[src/rtl/rsc2_dec_lapo_ctrl_pkg.sv]
// rsc2 decoder shared types: Lapo controller FSM states and address/length types.
// Ports: none (package). Imported by rsc2_dec_lapo_ctrl and its sub-modules.
// The address/length types describe the default build width (cADDR_W duobits).
package rsc2_dec_lapo_ctrl_pkg;

  localparam int unsigned cADDR_W = 10;

  // duobit address and block length (same width: a length of 0 is legal)
  typedef logic [cADDR_W-1:0] addr_t;
  typedef logic [cADDR_W-1:0] len_t;
  // outstanding read count needs one extra bit
  typedef logic [cADDR_W:0]   outst_t;

  typedef enum logic [1:0] {
    ST_IDLE  = 2'd0,
    ST_RUN   = 2'd1,
    ST_DRAIN = 2'd2,
    ST_DONE  = 2'd3
  } state_t;

endpackage

[src/rtl/rsc2_dec_val_dly.sv]
// rsc2 decoder valid delay line: clock-enabled shift register of pDEPTH stages.
// Ports: iclk/ireset (sync, active-low)/iclkena, ival in, oval = ival delayed
// pDEPTH enabled cycles. Reset clears every stage regardless of iclkena.
module rsc2_dec_val_dly #(
  parameter int pDEPTH = 1
) (
  input  logic iclk,
  input  logic ireset,
  input  logic iclkena,
  input  logic ival,
  output logic oval
);

  logic [pDEPTH-1:0] sr_q;

  // shift form works for pDEPTH = 1 without a special-case slice
  always_ff @(posedge iclk) begin
    if (!ireset) begin
      sr_q <= '0;
    end else if (iclkena) begin
      sr_q <= (sr_q << 1) | pDEPTH'(ival);
    end
  end

  assign oval = sr_q[pDEPTH-1];

endmodule

[src/rtl/rsc2_dec_lapo_ctrl.sv]
// rsc2 decoder Lapo controller: issues len gamma/state reads, tracks outstanding
// Lapo results, writes extrinsics in read order, pulses odone at end of block.
// Ports: iclk, ireset (sync active-low), iclkena, istart/ilen/ordy (block start),
//   ordaddr/ordval (memory reads), olapo_val/ilapo_val (Lapo datapath valid in/out),
//   owraddr/owrval (extrinsic writes), obusy/odone/oerr (status).
// Macro RSC2_DEC_LAPO_CTRL_BACKWARD_EN: addresses descend len-1..0 instead of 0..len-1.
module rsc2_dec_lapo_ctrl
  import rsc2_dec_lapo_ctrl_pkg::*;
#(
  parameter int pADDR_W   = cADDR_W,
  parameter int pMEM_LAT  = 1,   // 1..4
  parameter int pLAPO_LAT = 6
) (
  input  logic               iclk,
  input  logic               ireset,
  input  logic               iclkena,
  input  logic               istart,
  input  logic [pADDR_W-1:0] ilen,
  output logic               ordy,
  output logic [pADDR_W-1:0] ordaddr,
  output logic               ordval,
  output logic               olapo_val,
  input  logic               ilapo_val,
  output logic [pADDR_W-1:0] owraddr,
  output logic               owrval,
  output logic               obusy,
  output logic               odone,
  output logic               oerr
);

  // first write lands this many enabled cycles after the accepted istart
  localparam int unsigned unused_e2e_lat = pMEM_LAT + pLAPO_LAT + 1;

`ifdef RSC2_DEC_LAPO_CTRL_BACKWARD_EN
  localparam bit cBACKWARD = 1'b1;
`else
  localparam bit cBACKWARD = 1'b0;
`endif

  localparam logic [pADDR_W-1:0] cONE   = pADDR_W'(1);
  localparam logic [pADDR_W:0]   cONE_W = (pADDR_W+1)'(1);

  function automatic logic [pADDR_W-1:0] first_addr(input logic [pADDR_W-1:0] len);
    return cBACKWARD ? (len - cONE) : '0;
  endfunction

  function automatic logic [pADDR_W-1:0] addr_step(input logic [pADDR_W-1:0] a);
    return cBACKWARD ? (a - cONE) : (a + cONE);
  endfunction

  state_t             state_q;
  logic [pADDR_W-1:0] len_q;
  logic [pADDR_W-1:0] rd_cnt_q;   // reads issued, including the one on ordaddr
  logic [pADDR_W-1:0] wr_cnt_q;   // results accepted so far
  logic [pADDR_W-1:0] rdaddr_q;
  logic [pADDR_W-1:0] wraddr_q;
  logic [pADDR_W:0]   outst_q, outst_d;
  logic               rdval_q;
  logic               done_q;
  logic               err_q;

  logic active;
  logic rd_iss;
  logic wr_acc;
  logic spurious;
  logic last_wr;

  assign active   = (state_q == ST_RUN) || (state_q == ST_DRAIN);
  // a held ordval only counts as a read in an enabled cycle
  assign rd_iss   = rdval_q & iclkena;
  assign wr_acc   = ilapo_val & iclkena & active & (outst_q != '0);
  assign spurious = ilapo_val & iclkena & active & (outst_q == '0);
  assign last_wr  = wr_acc & (wr_cnt_q == (len_q - cONE));

  always_comb begin
    outst_d = outst_q;
    if (rd_iss && !wr_acc) begin
      outst_d = outst_q + cONE_W;
    end else if (!rd_iss && wr_acc) begin
      outst_d = outst_q - cONE_W;
    end
  end

  always_ff @(posedge iclk) begin
    if (!ireset) begin
      state_q  <= ST_IDLE;
      len_q    <= '0;
      rd_cnt_q <= '0;
      wr_cnt_q <= '0;
      rdaddr_q <= '0;
      wraddr_q <= '0;
      outst_q  <= '0;
      rdval_q  <= 1'b0;
      done_q   <= 1'b0;
      err_q    <= 1'b0;
    end else if (iclkena) begin
      outst_q <= outst_d;
      done_q  <= 1'b0;
      if (spurious) begin
        err_q <= 1'b1;
      end
      if (wr_acc) begin
        wr_cnt_q <= wr_cnt_q + cONE;
        wraddr_q <= addr_step(wraddr_q);
      end
      case (state_q)
        ST_IDLE: begin
          if (istart) begin
            len_q    <= ilen;
            wr_cnt_q <= '0;
            if (ilen != '0) begin
              state_q  <= ST_RUN;
              rdval_q  <= 1'b1;
              rdaddr_q <= first_addr(ilen);
              wraddr_q <= first_addr(ilen);
              rd_cnt_q <= cONE;
            end else begin
              state_q <= ST_DONE;
              done_q  <= 1'b1;
            end
          end
        end
        ST_RUN: begin
          if (rd_cnt_q == len_q) begin
            rdval_q <= 1'b0;
            state_q <= ST_DRAIN;
          end else begin
            rdaddr_q <= addr_step(rdaddr_q);
            rd_cnt_q <= rd_cnt_q + cONE;
          end
        end
        ST_DRAIN: begin
          if (last_wr) begin
            state_q <= ST_DONE;
            done_q  <= 1'b1;
          end
        end
        ST_DONE: begin
          state_q <= ST_IDLE;
        end
        default: begin
          state_q <= ST_IDLE;
        end
      endcase
    end
  end

  rsc2_dec_val_dly #(
    .pDEPTH (pMEM_LAT)
  ) u_val_dly (
    .iclk    (iclk),
    .ireset  (ireset),
    .iclkena (iclkena),
    .ival    (rdval_q),
    .oval    (olapo_val)
  );

  assign ordy    = (state_q == ST_IDLE);
  assign obusy   = (state_q != ST_IDLE);
  assign ordval  = rdval_q;
  assign ordaddr = rdaddr_q;
  assign owrval  = wr_acc;
  assign owraddr = wraddr_q;
  assign odone   = done_q;
  assign oerr    = err_q;

endmodule

[config.mk]
export PLATFORM = asap7
export DESIGN_NAME = rsc2_dec_lapo_ctrl
export DESIGN_NICKNAME = d
export VERILOG_FILES = /design/src/rtl/rsc2_dec_lapo_ctrl_pkg.sv /design/src/rtl/rsc2_dec_val_dly.sv /design/src/rtl/rsc2_dec_lapo_ctrl.sv
export SDC_FILE = /design/constraint.sdc
export NUM_CORES = 1
export LEC_CHECK = 0
export BUFFER_PORTS_ARGS = -buffer_cell BUFx2_ASAP7_75t_R
export CELL_PAD_IN_SITES_DETAIL_PLACEMENT = 0
export CELL_PAD_IN_SITES_GLOBAL_PLACEMENT = 2
export CORE_MARGIN = 0.5
export CORE_UTILIZATION = 43
export CORNER = WC
export CTS_BUF_LIST = BUFx4_ASAP7_75t_R BUFx8_ASAP7_75t_R
export DETAILED_ROUTE_END_ITERATION = 12
export PLACE_DENSITY = 0.88
export REMOVE_ABC_BUFFERS = 1
export SETUP_SLACK_MARGIN = 2.0
export SYNTH_ARGS = -nofsm -noshare
export SYNTH_HDL_FRONTEND = slang
export SYNTH_SLANG_ARGS = --single-unit
[constraint.sdc]
# times in ps, capacitances in fF
create_clock -name iclk -period 1148 [get_ports iclk]
set_input_delay 114.8 -clock iclk [delete_from_list [all_inputs] [get_ports iclk]]
set_output_delay 114.8 -clock iclk [all_outputs]
set_load 2 [all_outputs]
==> results.json, run 1 <==
{
  "postCtsSetupBuffers": 0,
  "tightestPinTransition_ps": 211.4,
  "gp_congestion": 0.5141,
  "clock_latency_ps": 94,
  "rsz0062_at_grt": "false",
  "ys_seq_elements": 67,
  "placed_area_um2": 60.39,
  "cts_resized": 0,
  "hold_path_end": "len_q[1]$_SDFFE_PN0P_",
  "port_buffers": 41,
  "dpl_worst_slack_ps": 427.9,
  "fmax_mhz": 1371,
  "yosysWarnings": 1,
  "cp.arrival_ps": 803,
  "timing.final.ws_setup_ps": 418.4,
  "floorplan.die_area_um2": 159.3,
  "cts_buffer_depth": 2,
  "antenna_cells": 0,
  "vias": 3839,
  "stdcell_area_um2": 61.98,
  "p_per_area_nw_per_um2": 1967,
  "synthArstFlopShare": 0,
  "worstPathMaxFanout": 9,
  "final_core_util": 0.4730,
  "synthesis.area_um2": 58.09,
  "vias_per_cell": 6.892,
  "cap_viol_max_count": 0,
  "rr_worst_depth": 11,
  "crit_required_ps": 1221,
  "coreArea_um2": 131.0,
  "tns_ps": 0,
  "period_share": 0.6356,
  "place_hpwl_um": 736.4,
  "grt_overflow": 0,
  "ir_drop_v": 0.0006373,
  "syn2layout_area_growth_pct": 6.701,
  "min_path_cells": 2,
  "synthCells": 455,
  "grt_max_degree": 33,
  "yosysUniqueCellTypes": 37,
  "critical_path_class": "reg2reg",
  "wl_m4_um": 55,
  "hp-class": "in2reg",
  "skew_ps": 6.576,
  "max_slew_margin": 0.3395,
  "grt_pass1_wl_um": 1668,
  "drive_gt1_frac": 0.3573,
  "crit_path_end_kind": "flop",
  "drt_wl_total_um": 1015,
  "yosysSeqAreaShare": 0.3363,
  "die_h_um": 12.62,
  "worstHoldStart": "ilen[1]",
  "drcViolationCount": 0,
  "wl_m2_um": 431,
  "multi_input_area_um2": 33.24,
  "drtIter0Drc": 116,
  "nNetsFinal": 484,
  "layout_min_cycle_time_ps": 729.6,
  "start_util": 0.4433,
  "firstDrtPassIters": 3,
  "startpoint": "outst_q[0]$_SDFFE_PN0P_",
  "cts.reportedPaths.clkPinSlew_ps": 36,
  "r2r-end": "outst_q[8]$_SDFFE_PN0P_",
  "status": "finished, final reports clean",
  "r2r_start": "outst_q[0]$_SDFFE_PN0P_",
  "fill_cells": 682,
  "hold_viol": 0,
  "h-tree-depth": 3,
  "worstSetupStartpointType": "flop",
  "drtAntennaViolNets": 0,
  "cts.sink_count": 67,
  "cts_tree": "done",
  "synth_area_per_cell_um2": 0.1277,
  "die_w_um": 12.62,
  "grt_usage": 0.08128,
  "clockRootBuffer": "BUFx4",
  "rows": 42,
  "ios": 42,
  "wl_m3_um": 495,
  "slew_viol_final": 0,
  "regArea_um2": 19.54,
  "synth_ff_type": "DFFHQNx1",
  "wl_per_cell_um": 1.822,
  "leakage_nw": 824.2,
  "cts_buffers": 9,
  "cts_hold_buf": 0,
  "finalSetupViolCount": 0,
  "timing.reg2reg.setup_slack_ps": 418,
  "grt_pass1_vias": 3661
}
-- metal layers --
layer | share of wire | global-route usage | vias to the layer above
M4 | 0.054 | 0.02708 | 44
M1 | - | - | 1576
M6 | 0 | 0 | 0
M2 | 0.42 | 0.1897 | 2074
M5 | 0.033 | 0.03171 | 0
M3 | 0.49 | 0.1502 | 145
M7 | 0 | 0 | -
-- kinds of logic (layout without fill, tap and decap cells) --
group / count (synthesis) / after routing / share of synthesized area
simple gates: 179 / 179 / 0.2924
xor+xnor: 42 / 42 / 0.1162
fa+ha+maj: 1 / 1 / 0.003514
flops: 67 / 67 / 0.3363
compound gates: 80 / 80 / 0.1601
buf+inv: 86 / 104 / 0.09137
-- report_power, final --
part / internal, mW / leakage, nW / total (mW) / switching [mW]
registers: 0.0566 / 172 / 0.0599 / 0.00308
logic: 0.0129 / 627 / 0.0258 / 0.0124
clock network: 0.0166 / 25.7 / 0.0362 / 0.0196
total: 0.0861 / 824 / 0.122 / 0.0350
-- worst max-delay path, stage by stage (launching register included) --
cell	delay [ps]
DFFHQNx1	127
AND3x1	75
AND5x1	75
OR2x4	56
INVx4	24
FAx1	107
AND3x1	70
OA31x2	45
NOR3x1	21
AO21x1	37
XNOR2x2	43
AND2x2	28
-- sequential cells by signal, indices dropped and copies added, names as in the netlist --
name,cells
wr_cnt_q,10
state_q,2
ordval,1
oerr,1
outst_q,11
ordaddr,10
owraddr,10
len_q,10
rd_cnt_q,10
u_val_dly.oval,1
odone,1
-- how the worst max path moves through the flow --
| stage | depth (start not counted) | slack (ps) | to |
|---|---|---|---|
| finish | 11 | 418 | outst_q[8]$_SDFFE_PN0P_ |
| global route | 11 | 398 | outst_q[8]$_SDFFE_PN0P_ |
| CTS | 11 | 425 | outst_q[8]$_SDFFE_PN0P_ |
| detailed placement | 11 | 428 | outst_q[8]$_SDFFE_PN0P_ |
| global placement | 11 | 434 | outst_q[8]$_SDFFE_PN0P_ |
| floorplan | 11 | 473 | outst_q[8]$_SDFFE_PN0P_ |
-- stage by stage --
stage | hold slack (ps) | total power [mW] | std cells
floorplan | 99.00 | 0.08313 | 414
global placement | 102.0 | 0.08762 | 541
detailed placement | 104.1 | 0.08780 | 541
CTS | 67.53 | 0.1226 | 557
global route | 62.16 | 0.1259 | 557
finish | 69.75 | 0.1219 | 557
-- cells in the final DEF (no fill, tap or decap) --
cell      instances
DFFHQNx1         67
INVx1            43
BUFx2            43
AND3x1           36
NAND2x1          34
XNOR2x2          30
OR3x1            28
AND2x2           20
OA211x2          20
OAI21x1          18
AND4x1           15
OR4x1            14
AO21x1           14
XOR2x2           11
OA21x2           11
BUFx4             9
AOI21x1           8
OR2x2             7
AND5x1            6
NOR2x1            6
INVx2             5
AND3x2            3
NAND3x1           3
OR5x1             3
OA31x2            3
INVx4             2
NOR3x1            2
OAI22x1           2
AO32x1            2
BUFx8             2
AND5x2            1
AOI211x1          1
OR2x4             1
AO31x2            1
XNOR2x1           1
FAx1              1
-- cells in the mapped netlist, types with 8 or more instances --
cell	n	area share
AND2x2	20	0.030
AND3x1	36	0.054
AND4x1	15	0.026
AO21x1	14	0.021
AOI21x1	8	0.016
BUFx2	31	0.039
DFFHQNx1	67	0.34
INVx1	43	0.032
NAND2x1	34	0.051
OA211x2	20	0.040
OA21x2	11	0.019
OAI21x1	18	0.036
OR3x1	28	0.042
OR4x1	14	0.025
XNOR2x2	30	0.083
XOR2x2	11	0.030
-- final cells by class --
| type | instances | share of cell area |
|---|---|---|
| Tap cell | 84 | 0.03952 |
| Multi-Input combinational cell | 302 | 0.5363 |
| Timing Repair Buffer | 43 | 0.05058 |
| Clock inverter | 5 | 0.005175 |
| Inverter | 45 | 0.03270 |
| Clock buffer | 11 | 0.02047 |
| Sequential cell | 67 | 0.3152 |
Note: power is estimated with default switching activity, not from simulation.
==> run 2: changes to the inputs <==
--- a/config.mk
+++ b/config.mk
@@ -9,11 +9,11 @@
 export CELL_PAD_IN_SITES_DETAIL_PLACEMENT = 0
 export CELL_PAD_IN_SITES_GLOBAL_PLACEMENT = 2
 export CORE_MARGIN = 0.5
-export CORE_UTILIZATION = 43
+export CORE_UTILIZATION = 40
 export CORNER = WC
 export CTS_BUF_LIST = BUFx4_ASAP7_75t_R BUFx8_ASAP7_75t_R
 export DETAILED_ROUTE_END_ITERATION = 12
-export PLACE_DENSITY = 0.88
+export PLACE_DENSITY = 0.83
 export REMOVE_ABC_BUFFERS = 1
 export SETUP_SLACK_MARGIN = 2.0
 export SYNTH_ARGS = -nofsm -noshare
==> constraint.sdc (replaced) <==
# times in ps, capacitances in fF
create_clock -name iclk -period 720 [get_ports iclk]
set_input_delay 72 -clock iclk [delete_from_list [all_inputs] [get_ports iclk]]
set_output_delay 72 -clock iclk [all_outputs]
set_load 2 [all_outputs]
==> run 2 against run 1 <==
  * Hold slack got worse by 44 ps
  * Clock power rose by 66%
  * Design area rose by 1.6%
  * Die area rose by 6.9%
  * Worst setup slack got worse by 330 ps
  * Flip-flop and latch count did not move
  * Final cell count rose by 2.2%
  * Via count rose by 0.91%
==> results.json, run 2 (synthesis gave the netlist of run 1 again) <==
{
  "period_share": 0.8738,
  "rsz0062_at_grt": "false",
  "start_util": 0.4079,
  "worstPathMaxFanout": 9,
  "port_buffers": 41,
  "cp.arrival_ps": 702,
  "h-tree-depth": 3,
  "grt_pass1_vias": 3677,
  "cts.sink_count": 67,
  "drive_gt1_frac": 0.3680,
  "place_hpwl_um": 742.2,
  "p_comb_frac": 0.218,
  "hold_ws_ps": 25.61,
  "cts_buffers": 9,
  "floorplan.die_area_um2": 170.3,
  "crit_required_ps": 793,
  "p_int_mw": 0.1365,
  "layout_commonest_cell": "DFFHQNx1",
  "coreArea_um2": 142.4,
  "power.switching_mw": 0.05970,
  "min_path_cells": 2,
  "die_w_um": 13.05,
  "antenna_cells": 0,
  "hold_path_end": "len_q[8]$_SDFFE_PN0P_",
  "drt_wl_total_um": 1004,
  "slew_viol_final": 0,
  "cts_hold_buf": 0,
  "vias_per_cell": 6.808,
  "firstDrtPassIters": 2,
  "worstSetupStartpointType": "flop",
  "drtIter0Drc": 21,
  "gp_congestion": 0.5273,
  "ios": 42,
  "rows": 44,
  "p_clk_frac": 0.305,
  "drcViolationCount": 0,
  "vias": 3874,
  "leakage_nw": 837.8,
  "cts_tree": "done",
  "max_slew_margin": 0.3435,
  "fmax_mhz": 1590,
  "hold_viol": 0,
  "timing.reg2reg.setup_slack_ps": 91,
  "skew_ps": 7.016,
  "drtAntennaViolNets": 0,
  "largest_reg_flops": 11,
  "placed_area_um2": 61.09,
  "critical_path_class": "reg2reg",
  "nNetsFinal": 492,
  "wl_per_cell_um": 1.764,
  "ir_drop_v": 0.0009054,
  "hp-class": "in2reg",
  "layout_min_cycle_time_ps": 629.1,
  "regArea_um2": 19.54,
  "p_per_area_nw_per_um2": 3129,
  "grt_pass1_wl_um": 1656,
  "power_frac_seq": 0.477,
  "switching_share": 0.3031,
  "finalSetupViolCount": 0,
  "clockRootBuffer": "BUFx4",
  "tightestPinTransition_ps": 210.1,
  "grt_max_degree": 41,
  "final_cell_mix": "67 x DFFHQNx1, 51 x BUFx2, 43 x INVx1, 36 x AND3x1, 34 x NAND2x1",
  "die_h_um": 13.05,
  "multi_input_area_um2": 33.24,
  "syn2layout_area_growth_pct": 8.408,
  "grt_usage": 0.07756,
  "clock_latency_ps": 94,
  "worstHoldStart": "ilen[8]",
  "r2r-end": "outst_q[8]$_SDFFE_PN0P_",
  "max_flop_register": "outst_q",
  "cap_viol_max_count": 0,
  "fill_cells": 725,
  "stdcell_area_um2": 62.97,
  "cts_resized": 0,
  "grt_overflow": 0,
  "r2r_start": "outst_q[1]$_SDFFE_PN0P_",
  "postCtsSetupBuffers": 0,
  "cts_buffer_depth": 2,
  "cts.reportedPaths.clkPinSlew_ps": 37,
  "status": "finished, final reports clean",
  "tns_ps": 0,
  "rr_worst_depth": 11,
  "crit_path_end_kind": "flop"
}
-- run 2: worst max-delay path by stage --
stage	startpoint	end	depth (start not counted)
floorplan	outst_q[0]$_SDFFE_PN0P_	outst_q[8]$_SDFFE_PN0P_	11
global placement	iclkena	outst_q[8]$_SDFFE_PN0P_	12
detailed placement	iclkena	outst_q[8]$_SDFFE_PN0P_	12
CTS	outst_q[1]$_SDFFE_PN0P_	outst_q[8]$_SDFFE_PN0P_	11
global route	outst_q[1]$_SDFFE_PN0P_	outst_q[8]$_SDFFE_PN0P_	11
finish	outst_q[1]$_SDFFE_PN0P_	outst_q[8]$_SDFFE_PN0P_	11
-- run 2: layer usage --
layer | track usage | vias to the layer above | wire, um
M1 | - | 1592 | -
M2 | 0.1695 | 2085 | 410
M3 | 0.1568 | 154 | 504
M4 | 0.02831 | 43 | 60
M5 | 0.02178 | 0 | 29
M6 | 0 | 0 | 0
M7 | 0 | - | 0
-- run 2: power by group through the flow --
stage | Clock [mW] | Combinational, mW | Sequential [mW]
6_report | 0.0600 | 0.0430 | 0.0940
5_1_grt | 0.0646 | 0.0451 | 0.0942
4_1_cts | 0.0614 | 0.0430 | 0.0940
3_5_place_dp | 0 | 0.0428 | 0.0976
3_3_place_gp | 0 | 0.0428 | 0.0976
2_1_floorplan | 0 | 0.0342 | 0.0979
-- run 2: worst max-delay path, stage by stage (launching register included) --
cell      delay, ps
DFFHQNx1        113
AND3x1           64
AND5x1           73
OR2x4            56
INVx4            24
FAx1             42
BUFx2            60
OR4x1            42
NOR3x1           26
AO21x1           37
XNOR2x2          43
AND2x2           28
-- run 2: layout make-up --
type	instances	area share
multi-input combinational	302	0.5279
sequential	67	0.3103
timing repair buffer	51	0.05904
tap	88	0.04075
inverter	45	0.03218
clock buffer	10	0.01737
clock inverter	6	0.01250
-- run 2: stage by stage --
stage | utilization | std cells | worst slack, ps | power, mW
final | 0.4422 | 569 | 90.89 | 0.1970
after floorplan | - | 414 | 45.24 | 0.1321
after global routing | 0.4422 | 569 | 76.67 | 0.2039
after detailed placement | 0.4290 | 553 | 94.01 | 0.1405
after global placement | 0.4290 | 553 | 100.9 | 0.1404
after CTS | 0.4422 | 569 | 96.77 | 0.1985
==> run 3: changes to the inputs <==
--- a/config.mk
+++ b/config.mk
@@ -13,7 +13,7 @@
 export CORNER = WC
 export CTS_BUF_LIST = BUFx4_ASAP7_75t_R BUFx8_ASAP7_75t_R
 export DETAILED_ROUTE_END_ITERATION = 12
-export PLACE_DENSITY = 0.83
+export PLACE_DENSITY_LB_ADDON = 0.1
 export REMOVE_ABC_BUFFERS = 1
 export SETUP_SLACK_MARGIN = 2.0
 export SYNTH_ARGS = -nofsm -noshare
==> run 3 against run 2 <==
  * Maximum frequency decreased by 0.86%
  * Register-to-register slack worse by 5 ps
  * Global-route usage up 0.19 points
  * Clock skew decreased by 1.5 ps
  * Via count down 1.3%
  * Die area is the same
  * Sequential power barely moved
  * Clock-buffer cell count increased by 1
  * Combinational power about the same
  * Critical endpoint unchanged
  * Largest cell class unchanged
==> results.json, run 3 (synthesis gave the netlist of run 1 again) <==
{
  "status": "finished, final reports clean",
  "cap_viol_max_count": 0,
  "max_slew_margin": 0.3351,
  "final_cell_mix": "67 x DFFHQNx1, 51 x BUFx2, 43 x INVx1, 36 x AND3x1, 34 x NAND2x1",
  "rr_worst_depth": 11,
  "r2r-end": "outst_q[8]$_SDFFE_PN0P_",
  "clockRootBuffer": "BUFx4",
  "clock_latency_ps": 92,
  "p_total_mw": 0.1950,
  "tns_ps": 0,
  "wl_m3_um": 490,
  "ios": 42,
  "r2r_start": "outst_q[7]$_SDFFE_PN0P_",
  "startpoint": "outst_q[7]$_SDFFE_PN0P_",
  "cts_resized": 0,
  "stdcell_area_um2": 62.66,
  "drt_wl_total_um": 1029,
  "coreArea_um2": 142.4,
  "h-tree-depth": 3,
  "wl_m4_um": 52,
  "cts_tree": "done",
  "cp.arrival_ps": 711,
  "worstPathMaxFanout": 9,
  "finalSetupViolCount": 0,
  "rsz0062_at_grt": "false",
  "postCtsSetupBuffers": 0,
  "layout_commonest_cell": "DFFHQNx1",
  "grt_overflow": 0,
  "rows": 44,
  "drcViolationCount": 0,
  "wl_per_cell_um": 1.812,
  "vias_per_cell": 6.729,
  "antenna_cells": 0,
  "firstDrtPassIters": 4,
  "timing.reg2reg.setup_slack_ps": 85,
  "nNetsFinal": 492,
  "port_buffers": 41,
  "tightestPinTransition_ps": 212.8,
  "hold_path_end": "len_q[4]$_SDFFE_PN0P_",
  "skew_ps": 5.553,
  "layout_min_cycle_time_ps": 634.5,
  "grt_usage": 0.07950,
  "critical_path_class": "reg2reg",
  "dp_cells": 553,
  "largest_reg_flops": 11,
  "regArea_um2": 19.54,
  "wl_m2_um": 459,
  "drive_gt1_frac": 0.3667,
  "fin_cells": 568,
  "max_flop_register": "outst_q",
  "place_hpwl_um": 738.5,
  "die_w_um": 13.05,
  "floorplan.die_area_um2": 170.3,
  "grt_pass1_wl_um": 1682,
  "leakage_nw": 835.5,
  "grt_max_degree": 41,
  "cts_hold_buf": 0,
  "slew_viol_final": 0,
  "cts.reportedPaths.clkPinSlew_ps": 33,
  "fmax_mhz": 1576,
  "hold_viol": 0,
  "crit_required_ps": 796,
  "grt_pass1_vias": 3641,
  "drtIter0Drc": 65,
  "worstSetupStartpointType": "flop",
  "hp-class": "in2reg",
  "p_per_area_nw_per_um2": 3112,
  "cts.sink_count": 67,
  "placed_area_um2": 61.09,
  "syn2layout_area_growth_pct": 7.881,
  "cts_buffer_depth": 2,
  "multi_input_area_um2": 33.24,
  "min_path_cells": 2,
  "drtAntennaViolNets": 0,
  "ir_drop_v": 0.001106,
  "fill_cells": 781,
  "vias": 3822,
  "die_h_um": 13.05,
  "crit_path_end_kind": "flop",
  "gp_congestion": 0.5203,
  "period_share": 0.8813,
  "worstHoldStart": "ilen[4]",
  "cts_buffers": 9,
  "start_util": 0.4079,
  "hold_ws_ps": 29.26
}
[run 3: worst max-delay path, stage by stage (launching register included)]
cell      delay, ps
DFFHQNx1        127
AND4x1           63
AND5x1           70
OR2x4            56
INVx4            24
FAx1             40
BUFx2            58
OR4x1            42
NOR3x1           26
AO21x1           37
XNOR2x2          43
AND2x2           28
[run 3: how the worst max path moves through the flow]
stage / end / slack (ps)
detailed placement: outst_q[8]$_SDFFE_PN0P_ / 91
CTS: outst_q[8]$_SDFFE_PN0P_ / 88
finish: outst_q[8]$_SDFFE_PN0P_ / 85
global placement: outst_q[8]$_SDFFE_PN0P_ / 94
global route: outst_q[8]$_SDFFE_PN0P_ / 67
floorplan: outst_q[8]$_SDFFE_PN0P_ / 45
[run 3: routing by layer]
layer / global-route usage / share of wire
M3: 0.1523 / 0.48
M7: 0 / 0
M5: 0.02379 / 0.025
M4: 0.02687 / 0.051
M2: 0.1846 / 0.45
M6: 0 / 0
[run 3: area by class of cell]
cell class / instances / share of cell area
sequential: 67 / 0.3118
clock buffer: 11 / 0.02024
timing repair buffer: 51 / 0.05933
inverter: 45 / 0.03234
clock inverter: 4 / 0.004886
tap: 88 / 0.04095
multi-input combinational: 302 / 0.5305
[run 3: per-stage QoR]
stage / worst slack, ps / utilization
final: 85.46 / 0.4400
after global routing: 66.81 / 0.4400
after CTS: 88.11 / 0.4400
after detailed placement: 90.53 / 0.4290
after floorplan: 45.24 / -
after global placement: 94.20 / 0.4290
[run 3: report_power, final]
| group | total, mW | internal (mW) | switching (mW) | leakage, nW |
|---|---|---|---|---|
| Sequential | 0.0942 | 0.0903 | 0.00376 | 172 |
| Clock | 0.0581 | 0.0267 | 0.0313 | 26.0 |
| Combinational | 0.0427 | 0.0212 | 0.0209 | 638 |
| Total | 0.195 | 0.138 | 0.0560 | 836 |
